## src/rtl/pulse_tx_if.sv

```systemverilog
// Symbol request and pulse-line status bundle between a symbol source and pulse_tx.
// master = symbol source, slave = pulse_tx.
interface pulse_tx_if;
    logic       s1;
    logic       s0;
    logic       valid;
    logic       ready;
    logic       out;
    logic       busy;
    logic       done;
    logic [3:0] frame_cnt;

    modport master (
        output s1, s0, valid,
        input  ready, out, busy, done, frame_cnt
    );

    modport slave (
        input  s1, s0, valid,
        output ready, out, busy, done, frame_cnt
    );
endinterface

```

## src/rtl/pulse_tx.sv

```systemverilog
// Pulse-width symbol transmitter: symbol N becomes a low pulse of N+1 cycles on an
// idle-high line, followed by GAP forced-high cycles and a one-cycle done strobe.
//
// state    | meaning
// ST_IDLE  | line high, ready for a symbol; done may be high in the first IDLE cycle
// ST_PULSE | line low, cnt counts remaining low cycles down to 0
// ST_GAP   | line high, gcnt counts remaining gap cycles down to 0
module pulse_tx #(
    parameter int unsigned GAP = 2
) (
    input  logic       clk,
    input  logic       reset,
    pulse_tx_if.slave  bus
);

    typedef enum logic [1:0] {
        ST_IDLE  = 2'b00,
        ST_PULSE = 2'b01,
        ST_GAP   = 2'b10
    } state_t;

    localparam logic [2:0] GAP_LOAD = 3'(GAP - 1);

    state_t     state_q;
    logic [1:0] cnt_q;
    logic [2:0] gcnt_q;
    logic       out_q;
    logic       done_q;
    logic [3:0] frame_cnt_q;
    logic [3:0] frame_cnt_d;

    // Modulo-16 frame counter wraps silently.
    assign frame_cnt_d = frame_cnt_q + 4'd1;

    always_ff @(posedge clk) begin
        if (reset) begin
            state_q     <= ST_IDLE;
            cnt_q       <= 2'd0;
            gcnt_q      <= 3'd0;
            out_q       <= 1'b1;
            done_q      <= 1'b0;
            frame_cnt_q <= 4'd0;
        end else begin
            done_q <= 1'b0;
            case (state_q)
                ST_IDLE: begin
                    out_q <= 1'b1;
                    if (bus.valid) begin
                        cnt_q   <= {bus.s1, bus.s0};
                        state_q <= ST_PULSE;
                        out_q   <= 1'b0;
                    end
                end
                ST_PULSE: begin
                    if (cnt_q == 2'd0) begin
                        state_q <= ST_GAP;
                        gcnt_q  <= GAP_LOAD;
                        out_q   <= 1'b1;
                    end else begin
                        cnt_q <= cnt_q - 2'd1;
                        out_q <= 1'b0;
                    end
                end
                ST_GAP: begin
                    out_q <= 1'b1;
                    if (gcnt_q == 3'd0) begin
                        state_q     <= ST_IDLE;
                        done_q      <= 1'b1;
                        frame_cnt_q <= frame_cnt_d;
                    end else begin
                        gcnt_q <= gcnt_q - 3'd1;
                    end
                end
                default: begin
                    state_q <= ST_IDLE;
                    out_q   <= 1'b1;
                end
            endcase
        end
    end

    assign bus.ready     = (state_q == ST_IDLE);
    assign bus.busy      = (state_q != ST_IDLE);
    assign bus.out       = out_q;
    assign bus.done      = done_q;
    assign bus.frame_cnt = frame_cnt_q;

endmodule

```

## src/flat_wrapper.sv

```systemverilog
// flat-port wrapper written by rule: the top's interface ports become plain ports
module pulse_tx_flat 
#(
    parameter int unsigned GAP = 2
)
  (clk, reset, bus_s1, bus_s0, bus_valid, bus_ready, bus_out, bus_busy, bus_done, bus_frame_cnt);
  pulse_tx_if bus_i ();
  input  logic clk;
  input  logic reset;
  input wire logic [$bits(bus_i.s1)-1:0] bus_s1;
  input wire logic [$bits(bus_i.s0)-1:0] bus_s0;
  input wire logic [$bits(bus_i.valid)-1:0] bus_valid;
  output wire logic [$bits(bus_i.ready)-1:0] bus_ready;
  output wire logic [$bits(bus_i.out)-1:0] bus_out;
  output wire logic [$bits(bus_i.busy)-1:0] bus_busy;
  output wire logic [$bits(bus_i.done)-1:0] bus_done;
  output wire logic [$bits(bus_i.frame_cnt)-1:0] bus_frame_cnt;
  assign bus_i.s1 = bus_s1;
  assign bus_i.s0 = bus_s0;
  assign bus_i.valid = bus_valid;
  assign bus_ready = bus_i.ready;
  assign bus_out = bus_i.out;
  assign bus_busy = bus_i.busy;
  assign bus_done = bus_i.done;
  assign bus_frame_cnt = bus_i.frame_cnt;
  pulse_tx #(.GAP(GAP)) u_core (.clk(clk), .reset(reset), .bus(bus_i));
endmodule
```

## config.mk

```make
export PLATFORM = asap7
export DESIGN_NAME = pulse_tx_flat
export DESIGN_NICKNAME = d
export VERILOG_FILES = /design/src/rtl/pulse_tx_if.sv /design/src/rtl/pulse_tx.sv /design/src/flat_wrapper.sv
export SDC_FILE = /design/constraint.sdc
export NUM_CORES = 1
export LEC_CHECK = 0
export ABC_CLOCK_PERIOD_IN_PS = 155
export BUFFER_PORTS_ARGS = -buffer_cell BUFx4_ASAP7_75t_R
export CAP_MARGIN = 10
export CELL_PAD_IN_SITES_DETAIL_PLACEMENT = 2
export CELL_PAD_IN_SITES_GLOBAL_PLACEMENT = 2
export CORE_MARGIN = 0.75
export CORE_UTILIZATION = 31
export CORNER = BC
export CTS_CLUSTER_DIAMETER = 8
export CTS_CLUSTER_SIZE = 10
export DETAILED_ROUTE_END_ITERATION = 10
export HOLD_SLACK_MARGIN = 5.0
export PLACE_DENSITY_LB_ADDON = 0.1
export SYNTH_ARGS = -nofsm -noshare
export SYNTH_HDL_FRONTEND = slang
export SYNTH_SLANG_ARGS = --single-unit
```

## constraint.sdc

```tcl
# times in ps, capacitances in fF
create_clock -name clk -period 155 [get_ports clk]
set_input_delay 23.25 -clock clk [delete_from_list [all_inputs] [get_ports clk]]
set_output_delay 23.25 -clock clk [all_outputs]
set_load 10 [all_outputs]
```

== After elaboration in Yosys (flattened, before gate mapping) ==
Cells that the tools add are included.

* Bitwise logic cells: 1
* Muxes and demuxes: 14
* Add/sub/neg operators: 3
* Reductions and logical operators: 11
* Eq/ne operators: 7

{| class="wikitable"
|+ Operator list
! operator !! count
|-
| two-way mux 2 bit || 5
|-
| AND reduction 3 bit || 3
|-
| two-way mux 3 bit || 2
|-
| != test 2 bit, second input constant || 3
|-
| case mux 2 bit (3 select lines) || 1
|-
| case mux 3 bit (2 select lines) || 1
|-
| nonzero test 2 bit || 3
|-
| adder 4 x 1 -> 4 bit, second input constant || 1
|-
| logical NOT 2 bit || 2
|-
| != test 2 x 1 -> 1 bit, second input constant || 2
|-
| case mux 2 bit (2 select lines) || 1
|-
| logical NOT 3 bit || 1
|-
| two-way mux 1 bit || 3
|-
| subtractor 3 x 1 -> 3 bit, second input constant || 1
|-
| == test 2 x 1 -> 1 bit, second input constant || 1
|-
| == test 2 bit, second input constant || 1
|-
| case mux 1 bit (2 select lines) || 1
|-
| AND reduction 2 bit || 1
|-
| OR reduction 2 bit || 1
|-
| subtractor 2 x 1 -> 2 bit, second input constant || 1
|-
| inverter 1 bit || 1
|}

* Bits of input ports: 5
* Register bits after elaboration: 13
* Output and inout bits: 8

== Longest topological paths before layout ==
Gate-level depths: netlist of run 1.

* Word-level depth: 3
* Mapped depth: 5
* Mapped depth without buffers: 4

== Least setup slack after synthesis of run 1 ==
OpenSTA, ideal clock, no wires.

* Path kind: register to register
* Start: register u_core.state_q[1]
* End: register u_core.cnt_q[1]
* Path buffers: 0
* Setup time: 10.2 ps
* Arrival: 156.9 ps
* Cell stages (with the launch flop): 5
* Setup slack: -12.1 ps
* Cell sequence: DFFHQNx1 NAND2x1 INVx2 AO21x1 OA211x2

* Longest elaborated chain between the ends: 3
* Elaborated cells on any way between the ends: 7

{| class="wikitable"
|+ RTL lines
! element !! line !! source
|-
| start: declaration || pulse_tx.sv:24 || <nowiki>state_t state_q;</nowiki>
|-
| start signal: assignment || pulse_tx.sv:37 || <nowiki>state_q <= ST_IDLE;</nowiki>
|-
| start signal: assignment || pulse_tx.sv:50 || <nowiki>state_q <= ST_PULSE;</nowiki>
|-
| start signal: assignment || pulse_tx.sv:56 || <nowiki>state_q <= ST_GAP;</nowiki>
|-
| logical NOT 2 bit (*) || - ||
|-
| net bus_ready || flat_wrapper.sv:13 || <nowiki>output wire logic [$bits(bus_i.ready)-1:0] bus_ready;</nowiki>
|-
| != test 2 bit (no line) or nonzero test 2 bit (tied branches) || - ||
|-
| AND reduction 3 bit (no line) || - ||
|-
| end signal: assignment || pulse_tx.sv:49 || <nowiki>cnt_q <= {bus.s1, bus.s0};</nowiki>
|-
| end signal: assignment || pulse_tx.sv:60 || <nowiki>cnt_q <= cnt_q - 2'd1;</nowiki>
|-
| end: declaration || pulse_tx.sv:25 || <nowiki>logic [1:0] cnt_q;</nowiki>
|}

The timed path passes the listed nets; every way through them passes the cells marked *.
A chain may end at the register's enable or synchronous reset.

== Final worst setup path of run 1 ==
* Start: register u_core.state_q[0]
* End: output port bus_ready

* Longest elaborated chain between the ends: 1

{| class="wikitable"
|+ RTL lines
! element !! line !! source
|-
| logical NOT 2 bit || pulse_tx.sv:82 || <nowiki>assign bus.ready = (state_q == ST_IDLE);</nowiki>
|-
| end: declaration || flat_wrapper.sv:13 ||
|}

Every way passes these cells.

==> results of run 1 <==
worst max path at each step:
stage	from	to	slack [ps]	cells past startpoint
after CTS	u_core.state_q[0]$_SDFFE_PP0P_	bus_ready	6	4
after global placement	u_core.gcnt_q[2]$_SDFFE_PP0P_	u_core.bus.frame_cnt[3]$_SDFFE_PP0P_	14	4
after global routing	u_core.state_q[0]$_SDFFE_PP0P_	u_core.cnt_q[0]$_SDFFE_PP0P_	0.07	6
after floorplan	u_core.gcnt_q[0]$_SDFFE_PP0P_	u_core.bus.frame_cnt[3]$_SDFFE_PP0P_	2	4
final	u_core.state_q[0]$_SDFFE_PP0P_	bus_ready	7	4
after detailed placement	u_core.gcnt_q[1]$_SDFFE_PP0P_	u_core.bus.frame_cnt[3]$_SDFFE_PP0P_	14	4
layer usage:
| metal | part of all wire (%) | wire [um] | vias to the layer above |
|---|---|---|---|
| M1 | - | - | 261 |
| M2 | 42 | 65 | 324 |
| M3 | 50 | 78 | 17 |
| M4 | 3.9 | 6 | 10 |
| M5 | 3.2 | 5 | 0 |
| M6 | 0 | 0 | 0 |
| M7 | 0 | 0 | - |
sequential cells by signal, summed over array words and instances, names as in the netlist:
name / count
u_core.bus.done: 1
u_core.bus.frame_cnt: 4
u_core.bus.out: 1
u_core.cnt_q: 2
u_core.gcnt_q: 3
u_core.state_q: 2
synthesized netlist by cell type, types with 2 or more instances:
cell type | number | share of area (%)
OA211x2 | 3 | 3.8
INVx1 | 11 | 5.2
DFFHQNx1 | 13 | 41
NAND2x1 | 5 | 4.7
AND4x2 | 2 | 2.5
XNOR2x1 | 3 | 5.7
AND3x1 | 2 | 1.9
AO21x1 | 4 | 3.8
INVx2 | 3 | 1.9
NOR2x1 | 4 | 3.8
OA21x2 | 4 | 4.4
AND2x2 | 5 | 4.7
worst reg2reg max path, stage by stage, from the launching register on:
cell	delay (ps)
DFFHQNx1	39
BUFx6f	16
BUFx3	19
AO21x1	19
AO21x1	20
NAND2x1	9
OA211x2	20
logic make-up (layout without fill, tap and decap cells):
family	Yosys count	in the layout	share of synthesized area [%]
xor+xnor	4	4	7.42
compound gates	13	13	14.5
simple gates	25	25	28.9
flops	13	13	41.1
buf+inv	15	36	8.06
metrics by stage:
step	instances	hold WS (ps)	instance area [sq um]	setup slack (ps)
after floorplan	70	19.6	9.32	1.94
after global placement	123	39.4	11.9	14.4
after detailed placement	123	39.6	11.9	14.3
after CTS	129	15.9	12.4	5.61
after global routing	129	16.3	12.4	0.0722
final	129	16.6	12.4	6.79
what timing repair did:
action / in CTS / in global routing
setup buffers: 1 / 0
endpoints found under the hold margin: 1 / 0
resized for setup: 2 / 0
hold buffers: 1 / 0
setup endpoints to repair: 1 / 0
area by class of cell:
class / count / area (sq um) / share of cell area [%]
clock buffers: 4 / 0.292 / 2.35
inverters: 14 / 0.685 / 5.52
multi-input cells: 42 / 4.75 / 38.3
flip-flops and latches: 13 / 3.79 / 30.5
well taps: 38 / 1.11 / 8.92
repair buffers: 18 / 1.79 / 14.4
power groups by stage:
stage / Combinational, mW / Sequential (mW) / Clock, mW
5_1_grt: 0.0797 / 0.142 / 0.0804
2_1_floorplan: 0.0540 / 0.148 / 0
4_1_cts: 0.0772 / 0.142 / 0.0769
6_report: 0.0764 / 0.142 / 0.0750
3_5_place_dp: 0.0742 / 0.147 / 0
3_3_place_gp: 0.0738 / 0.146 / 0
layout by cell type (no fill, tap or decap):
cell,Yosys,final
AND2x2,5,5
AND2x4,1,1
AND3x1,2,2
AND3x4,1,1
AND4x2,2,2
AND5x2,1,1
AO21x1,4,4
AOI21x1,1,1
BUFx2,0,5
BUFx3,1,4
BUFx4,0,12
BUFx6f,0,1
DFFHQNx1,13,13
INVx1,11,9
INVx2,3,5
NAND2x1,5,4
NAND2x2,0,1
NOR2x1,4,4
OA211x2,3,3
OA21x2,4,4
OAI21x1,1,1
OR2x2,1,1
OR2x4,1,1
OR3x1,1,1
OR4x1,1,1
XNOR2x1,3,3
XNOR2x2,1,1
==> impl_metrics.tcl, run 1 <==
set metrics [dict create \
    insertion_delay_ps 30 \
    clk_pin_slew_ps 17 \
    clockBufferDepth 2 \
    async_flop_share_pct 0 \
    worstHoldStart "reset" \
    antenna_cells 0 \
    slowest_delay_ps 39 \
    switchingPower_uw 89.3 \
    slowest_stage "DFFHQNx1" \
    clockRootBuffer "BUFx2" \
    grt_pass1_wl_um 267 \
    die_h_um 6.96 \
    fillCellCount 193 \
    path_class "flop to primary output" \
    finalPower_uw 293 \
    r2r_slack_ps 8 \
    worstPathRequired_ps 132 \
    finalMaxSlewViolations 0 \
    finalCritPeriodShare_pct 95.6 \
    final-hold-violation-count 0 \
    avgSynthCellArea_sq_um 0.132 \
    fmax_mhz 6750 \
    cp_cell_sequence "BUFx6f > NAND2x2 > INVx2 > BUFx4" \
    synthCells 70 \
    initial_core_util_pct 33.3 \
    drt-pass1-iter-count 2 \
    use_m2_pct 8.72 \
    wl_per_cell_um 1.20 \
    finalClockSkew_ps 1.66 \
    postRouteAntennaNets 0 \
    gr-usage-m4_pct 1.37 \
    p_comb_share_pct 26.1 \
    critPathBufInv 3 \
    fin_nets 97 \
    area_growth_pct 34.6 \
    io_buffers 12 \
    synthesis.area_sq_um 9.23 \
    yosysSeqAreaShare_pct 41.1 \
    fin_util_pct 44.8 \
    period_needed_ps 148 \
    min_path_cells 3 \
    io_pins 13 \
    die_w_um 6.96 \
    pwr-share-clk_pct 25.6 \
    worst_pin_slew_ps 52.9 \
    numCtsBuffers 3 \
    grt_pass1_vias 687 \
    syn_nets 75 \
    endpoint_kind "primary output" \
    powerDensity_nw_per_um2 23600 \
    ys_types 23 \
    route.vias.total 612 \
    grt_max_degree 12 \
    cp_top_family "buffers and inverters" \
    grt_overflow 0 \
    clock-sinks 13 \
    grt_util_all_layers_pct 4.34 \
    grt.busiest_layer "M3" \
    r2r-start "u_core.state_q[0]$_SDFFE_PP0P_" \
    drt_iter0_drc 5 \
    cts_tree "done" \
    worstPathMaxFanout 2 \
    dp_hpwl_um 125 \
    core_region_area_sq_um 27.7 \
    relSlewSlack_pct 83.5 \
    ys_warn_count 1 \
    h-tree-depth 1 \
    synthFlopType "DFFHQNx1" \
    gp_congestion 0.476 \
    routed_via_density 4.74 \
    crit_arrival_ps 125 \
    dieArea_sq_um 48.4 \
    r2r-end "u_core.cnt_q[0]$_SDFFE_PP0P_" \
    p_sw_share_pct 30.4 \
    fin_setup_tns_ps 0 \
    power.internal_uw 204 \
    power_leakage_nw 8.19 \
    worst_hold_path_type "primary input to flop" \
    rows 19 \
    p_seq_share_pct 48.4 \
    holdPathEnd "u_core.state_q[1]$_SDFFE_PP0P_" \
    use_m3_pct 8.97 \
    rsz0062_at_grt "false" \
    ir_drop_mv 7.97 \
    ys_seq_elements 13 \
    rr_worst_depth 6 \
    drc 0 \
    drive_gt1_share_pct 52.7 \
    max-cap-violations 0 \
    outcome "complete, no violations" \
    wirelength_um 155 \
    start_kind "flop" \
    final-setup-viol-count 0 \
]
No activity file was read; power rests on OpenSTA's default activity.
==> run 2: changes to the inputs <==
--- a/config.mk
+++ b/config.mk
@@ -10,7 +10,6 @@
 export CAP_MARGIN = 10
 export CELL_PAD_IN_SITES_DETAIL_PLACEMENT = 2
 export CELL_PAD_IN_SITES_GLOBAL_PLACEMENT = 2
-export CORE_MARGIN = 0.75
 export CORE_UTILIZATION = 31
 export CORNER = BC
 export CTS_CLUSTER_DIAMETER = 8
@@ -18,6 +17,7 @@
 export DETAILED_ROUTE_END_ITERATION = 10
 export HOLD_SLACK_MARGIN = 5.0
 export PLACE_DENSITY_LB_ADDON = 0.1
+export SKIP_LAST_GASP = 1
 export SYNTH_ARGS = -nofsm -noshare
 export SYNTH_HDL_FRONTEND = slang
 export SYNTH_SLANG_ARGS = --single-unit
==> run 2 against run 1 <==
Against the previous run:
- count of clock-buffer cells in the layout is the same
- register-to-register slack about the same
- utilization stayed put
- critical path depth stayed put
- die area increased by 15%
- critical endpoint unchanged
- final area unchanged
- cell count stayed put
- highest routed layer unchanged
- fmax decreased by 0.49%
- clock skew grew 0.12 ps
- first-iteration DRC count increased by 40%
- flip-flop and latch count is the same
- non-clock buffer count unchanged
==> impl_metrics.tcl, run 2 (synthesized netlist as in run 1, its figures left out) <==
set metrics [dict create \
    outcome "complete, no violations" \
    worst_pin_slew_ps 53.1 \
    final-setup-viol-count 0 \
    period_needed_ps 149 \
    routed_via_density 4.73 \
    slowest_stage "DFFHQNx1" \
    endpoint_kind "primary output" \
    wl_per_cell_um 1.23 \
    io_buffers 12 \
    drc 0 \
    grt_pass1_vias 649 \
    rsz0062_at_grt "false" \
    pre_cts_slack_ps 14.2 \
    finalMaxSlewViolations 0 \
    rows 19 \
    die_w_um 7.46 \
    antenna_cells 0 \
    clockRootBuffer "BUFx2" \
    finalCritPeriodShare_pct 96.1 \
    cts_tree "done" \
    worstPathRequired_ps 132 \
    worstHoldStart "reset" \
    initial_core_util_pct 33.3 \
    die_h_um 7.46 \
    fin_util_pct 44.8 \
    power_leakage_nw 8.19 \
    max-cap-violations 0 \
    h-tree-depth 1 \
    r2r-start "u_core.state_q[0]$_SDFFE_PP0P_" \
    start_kind "flop" \
    wl_m2_um 71 \
    critPathBufInv 3 \
    m3WireLength_um 70 \
    powerDensity_nw_per_um2 23700 \
    rr_worst_depth 6 \
    grt_max_degree 12 \
    fmax_mhz 6710 \
    numCtsBuffers 3 \
    cp-startpoint "u_core.state_q[0]$_SDFFE_PP0P_" \
    grt_pass1_wl_um 274 \
    layout_commonest_cell "DFFHQNx1" \
    gp_congestion 0.461 \
    ir_drop_mv 6.51 \
    cp_cell_sequence "BUFx6f > NAND2x2 > INVx2 > BUFx4" \
    clk_pin_slew_ps 18 \
    wl_m4_um 6 \
    core_region_area_sq_um 27.7 \
    postRouteAntennaNets 0 \
    layout_common_cells "DFFHQNx1 (13), BUFx4 (12), INVx1 (9)" \
    dp_hpwl_um 124 \
    dpl.cell_count 123 \
    fin_setup_tns_ps 0 \
    cp_top_family "buffers and inverters" \
    finalClockSkew_ps 1.78 \
    insertion_delay_ps 31 \
    drt-pass1-iter-count 2 \
    largest_reg_flops 4 \
    crit_arrival_ps 126 \
    route.vias.total 610 \
    path_class "flop to primary output" \
    whs_ps 16.0 \
    grt_overflow 0 \
    worst-path-stages 4 \
    drive_gt1_share_pct 52.7 \
    worstPathMaxFanout 2 \
    final-hold-violation-count 0 \
    grt_util_all_layers_pct 3.86 \
    drt_iter0_drc 7 \
    wirelength_um 159 \
    clock-sinks 13 \
    relSlewSlack_pct 83.4 \
    min_path_cells 3 \
    area_growth_pct 34.6 \
    fin_ws_ps 6.07 \
    fin_nets 97 \
    io_pins 13 \
    worst_hold_path_type "primary input to flop" \
    clockBufferDepth 2 \
    stdcell_count 129 \
    slowest_delay_ps 39 \
    dieArea_sq_um 55.6 \
]
## run 2: final cells by class
cell class / instances / area, sq um
Tap cell: 38 / 1.11
Sequential cell: 13 / 3.79
Clock buffer: 4 / 0.292
Fill cell: 190 / 15.3
Inverter: 14 / 0.685
Timing Repair Buffer: 18 / 1.79
Multi-Input combinational cell: 42 / 4.75
## run 2: through the flow
step	power, mW	instance area [sq um]
floorplan	0.202	9.32
global placement	0.220	11.9
detailed placement	0.220	11.9
CTS	0.297	12.4
global route	0.303	12.4
finish	0.294	12.4
## run 2: routing by layer
metal  vias to the layer above  track usage, %  share of wire (%)
M1                         261               -                  -
M2                         317            7.84                 45
M3                          20            7.08                 44
M4                          12            1.67                3.8
M5                           0            2.51                6.3
M6                           0               0                  0
M7                           -               0                  0
## run 2: final timing paths
path | endpoint | slack [ps]
worst min register to register | u_core.bus.frame_cnt[3]$_SDFFE_PP0P_ | 48
worst max-delay path | bus_ready | 6
worst max register to register | u_core.cnt_q[0]$_SDFFE_PP0P_ | 7
worst min-delay path | u_core.state_q[1]$_SDFFE_PP0P_ | 16
## run 2: where the power goes
group	switching (mW)	internal (mW)
Clock	0.0416	0.0343
Sequential	0.00583	0.136
Combinational	0.0428	0.0336
## run 2: tightest hold or removal path: stages
cell,delay (ps)
BUFx2,10
BUFx4,18
NOR2x1,8
## run 2: repair_timing
| item | CTS | global route |
|---|---|---|
| hold buffers | 1 | 0 |
| resized for setup | 2 | 0 |
| hold endpoints to repair | 1 | 0 |
| setup buffers | 1 | 0 |
| setup endpoints to repair | 1 | 0 |
==> run 3: changes to the inputs <==
--- a/config.mk
+++ b/config.mk
@@ -10,7 +10,7 @@
 export CAP_MARGIN = 10
 export CELL_PAD_IN_SITES_DETAIL_PLACEMENT = 2
 export CELL_PAD_IN_SITES_GLOBAL_PLACEMENT = 2
-export CORE_UTILIZATION = 31
+export CORE_UTILIZATION = 30
 export CORNER = BC
 export CTS_CLUSTER_DIAMETER = 8
 export CTS_CLUSTER_SIZE = 10
==> run 3 against run 2 <==
Against the previous run:
- critical path depth is 2 higher
- sequential share of layout area is 0.14 points lower
- first-iteration DRC count is 14% higher
- non-clock buffer count stayed put
- sequential power hardly changed
- largest cell class unchanged
- global-route usage is 0.088 points higher
- combinational power is 2% higher
- setup slack worse by 0.66 ps
- fmax is 0.44% lower
- die area is 2.4% higher
- critical endpoint is now u_core.cnt_q[0]$_SDFFE_PP0P_
==> impl_metrics.tcl, run 3 (synthesized netlist as in run 1, its figures left out) <==
set metrics [dict create \
    grt_pass1_wl_um 280 \
    io_pins 13 \
    cts_tree "done" \
    gp_congestion 0.462 \
    grt_overflow 0 \
    clockBufferDepth 2 \
    fin_nets 97 \
    finalCritPeriodShare_pct 96.5 \
    max-cap-violations 0 \
    largest_reg_flops 4 \
    worst_hold_path_type "primary input to flop" \
    io_buffers 12 \
    critPathBufInv 2 \
    antenna_cells 0 \
    start_kind "flop" \
    ir_drop_mv 6.58 \
    final-hold-violation-count 0 \
    fmax_mhz 6680 \
    die_h_um 7.55 \
    layout_commonest_cell "DFFHQNx1" \
    outcome "complete, no violations" \
    clockRootBuffer "BUFx2" \
    die_w_um 7.55 \
    r2r-start "u_core.state_q[0]$_SDFFE_PP0P_" \
    postRouteAntennaNets 0 \
    cp_cell_sequence "BUFx6f > BUFx3 > AO21x1 > AO21x1 > NAND2x1 > OA211x2" \
    numCtsBuffers 3 \
    final-setup-viol-count 0 \
    rsz0062_at_grt "false" \
    powerDensity_nw_per_um2 23800 \
    fin_setup_tns_ps 0 \
    grt_pass1_vias 657 \
    period_needed_ps 150 \
    grt_max_degree 11 \
    h-tree-depth 1 \
    fin_ws_ps 5.40 \
    insertion_delay_ps 31 \
    cp_top_family "compound AO/OA/AOI/OAI gates" \
    worstPathMaxFanout 10 \
    initial_core_util_pct 31.0 \
    cp-startpoint "u_core.state_q[0]$_SDFFE_PP0P_" \
    dp_hpwl_um 125 \
    drc 0 \
    relSlewSlack_pct 84.2 \
    path_class "flop to flop" \
    wirelength_um 158 \
    clock-sinks 13 \
    power_leakage_nw 8.14 \
    worst_pin_slew_ps 50.5 \
    wl_per_cell_um 1.21 \
    route.vias.total 596 \
    critPathMostFrequentCell "AO21x1" \
    endpoint_kind "flop" \
    rows 20 \
    core_region_area_sq_um 29.7 \
    finalClockSkew_ps 2.12 \
    layout_common_cells "DFFHQNx1 (13), BUFx4 (12), INVx1 (9)" \
    worstPathRequired_ps 179 \
    worstHoldStart "reset" \
    drive_gt1_share_pct 52.7 \
    area_growth_pct 35.2 \
    drt_iter0_drc 8 \
    routed_via_density 4.55 \
    crit_arrival_ps 173 \
    dieArea_sq_um 56.9 \
    slowest_stage "DFFHQNx1" \
    drt-pass1-iter-count 3 \
    pre_cts_slack_ps 10.4 \
    finalMaxSlewViolations 0 \
    clk_pin_slew_ps 18 \
    cts_resized 0 \
    grt_util_all_layers_pct 3.95 \
    slowest_delay_ps 39 \
]
[run 3: path summary, 6_finish.rpt]
check | end | slack (ps) | cells after the start
worst max-delay path | u_core.cnt_q[0]$_SDFFE_PP0P_ | 5 | 6
worst min-delay path | u_core.state_q[1]$_SDFFE_PP0P_ | 16 | 3
worst max register to register | u_core.cnt_q[0]$_SDFFE_PP0P_ | 5 | 6
worst min register to register | u_core.bus.frame_cnt[3]$_SDFFE_PP0P_ | 48 | 2
[run 3: repair_timing]
| item | in CTS | in global routing |
|---|---|---|
| hold buffers | 1 | 0 |
| endpoints found under the setup margin | 1 | 0 |
| setup buffers | 2 | 0 |
| hold endpoints to repair | 1 | 0 |
[run 3: layout make-up]
cell class / instances / area (sq um)
well taps: 40 / 1.17
inverters: 14 / 0.685
repair buffers: 18 / 1.79
fillers: 183 / 17.3
flip-flops and latches: 13 / 3.79
clock buffers: 4 / 0.292
multi-input cells: 42 / 4.75
[run 3: routing by layer]
layer | vias to the layer above | track usage [%] | routed length [um]
M1 | 260 | - | -
M2 | 308 | 8.36 | 71
M3 | 18 | 7.11 | 71
M4 | 10 | 1.65 | 7
M5 | 0 | 2.42 | 6
M6 | 0 | 0 | 0
M7 | - | 0 | 0
[run 3: power breakdown]
group | switching, mW | internal (mW) | leakage [nW] | total (mW)
Clock | 0.0428 | 0.0343 | 0.174 | 0.0771
Combinational | 0.0429 | 0.0347 | 5.86 | 0.0776
Sequential | 0.00568 | 0.136 | 2.10 | 0.142
Total | 0.0914 | 0.205 | 8.14 | 0.297
[run 3: per-stage QoR]
stage / std cells / utilization (%) / area, sq um / hold slack [ps] / power [mW]
detailed placement: 124 / 40.1 / 11.9 / 39.5 / 0.222
CTS: 131 / 42.0 / 12.5 / 14.2 / 0.301
global route: 131 / 42.0 / 12.5 / 14.5 / 0.306
floorplan: 70 / - / 9.32 / 19.6 / 0.202
global placement: 124 / 40.1 / 11.9 / 39.4 / 0.221
finish: 131 / 42.0 / 12.5 / 15.5 / 0.297
[run 3: worst min-delay path: stages]
cell,delay [ps]
BUFx2,10
BUFx4,18
NOR2x1,8
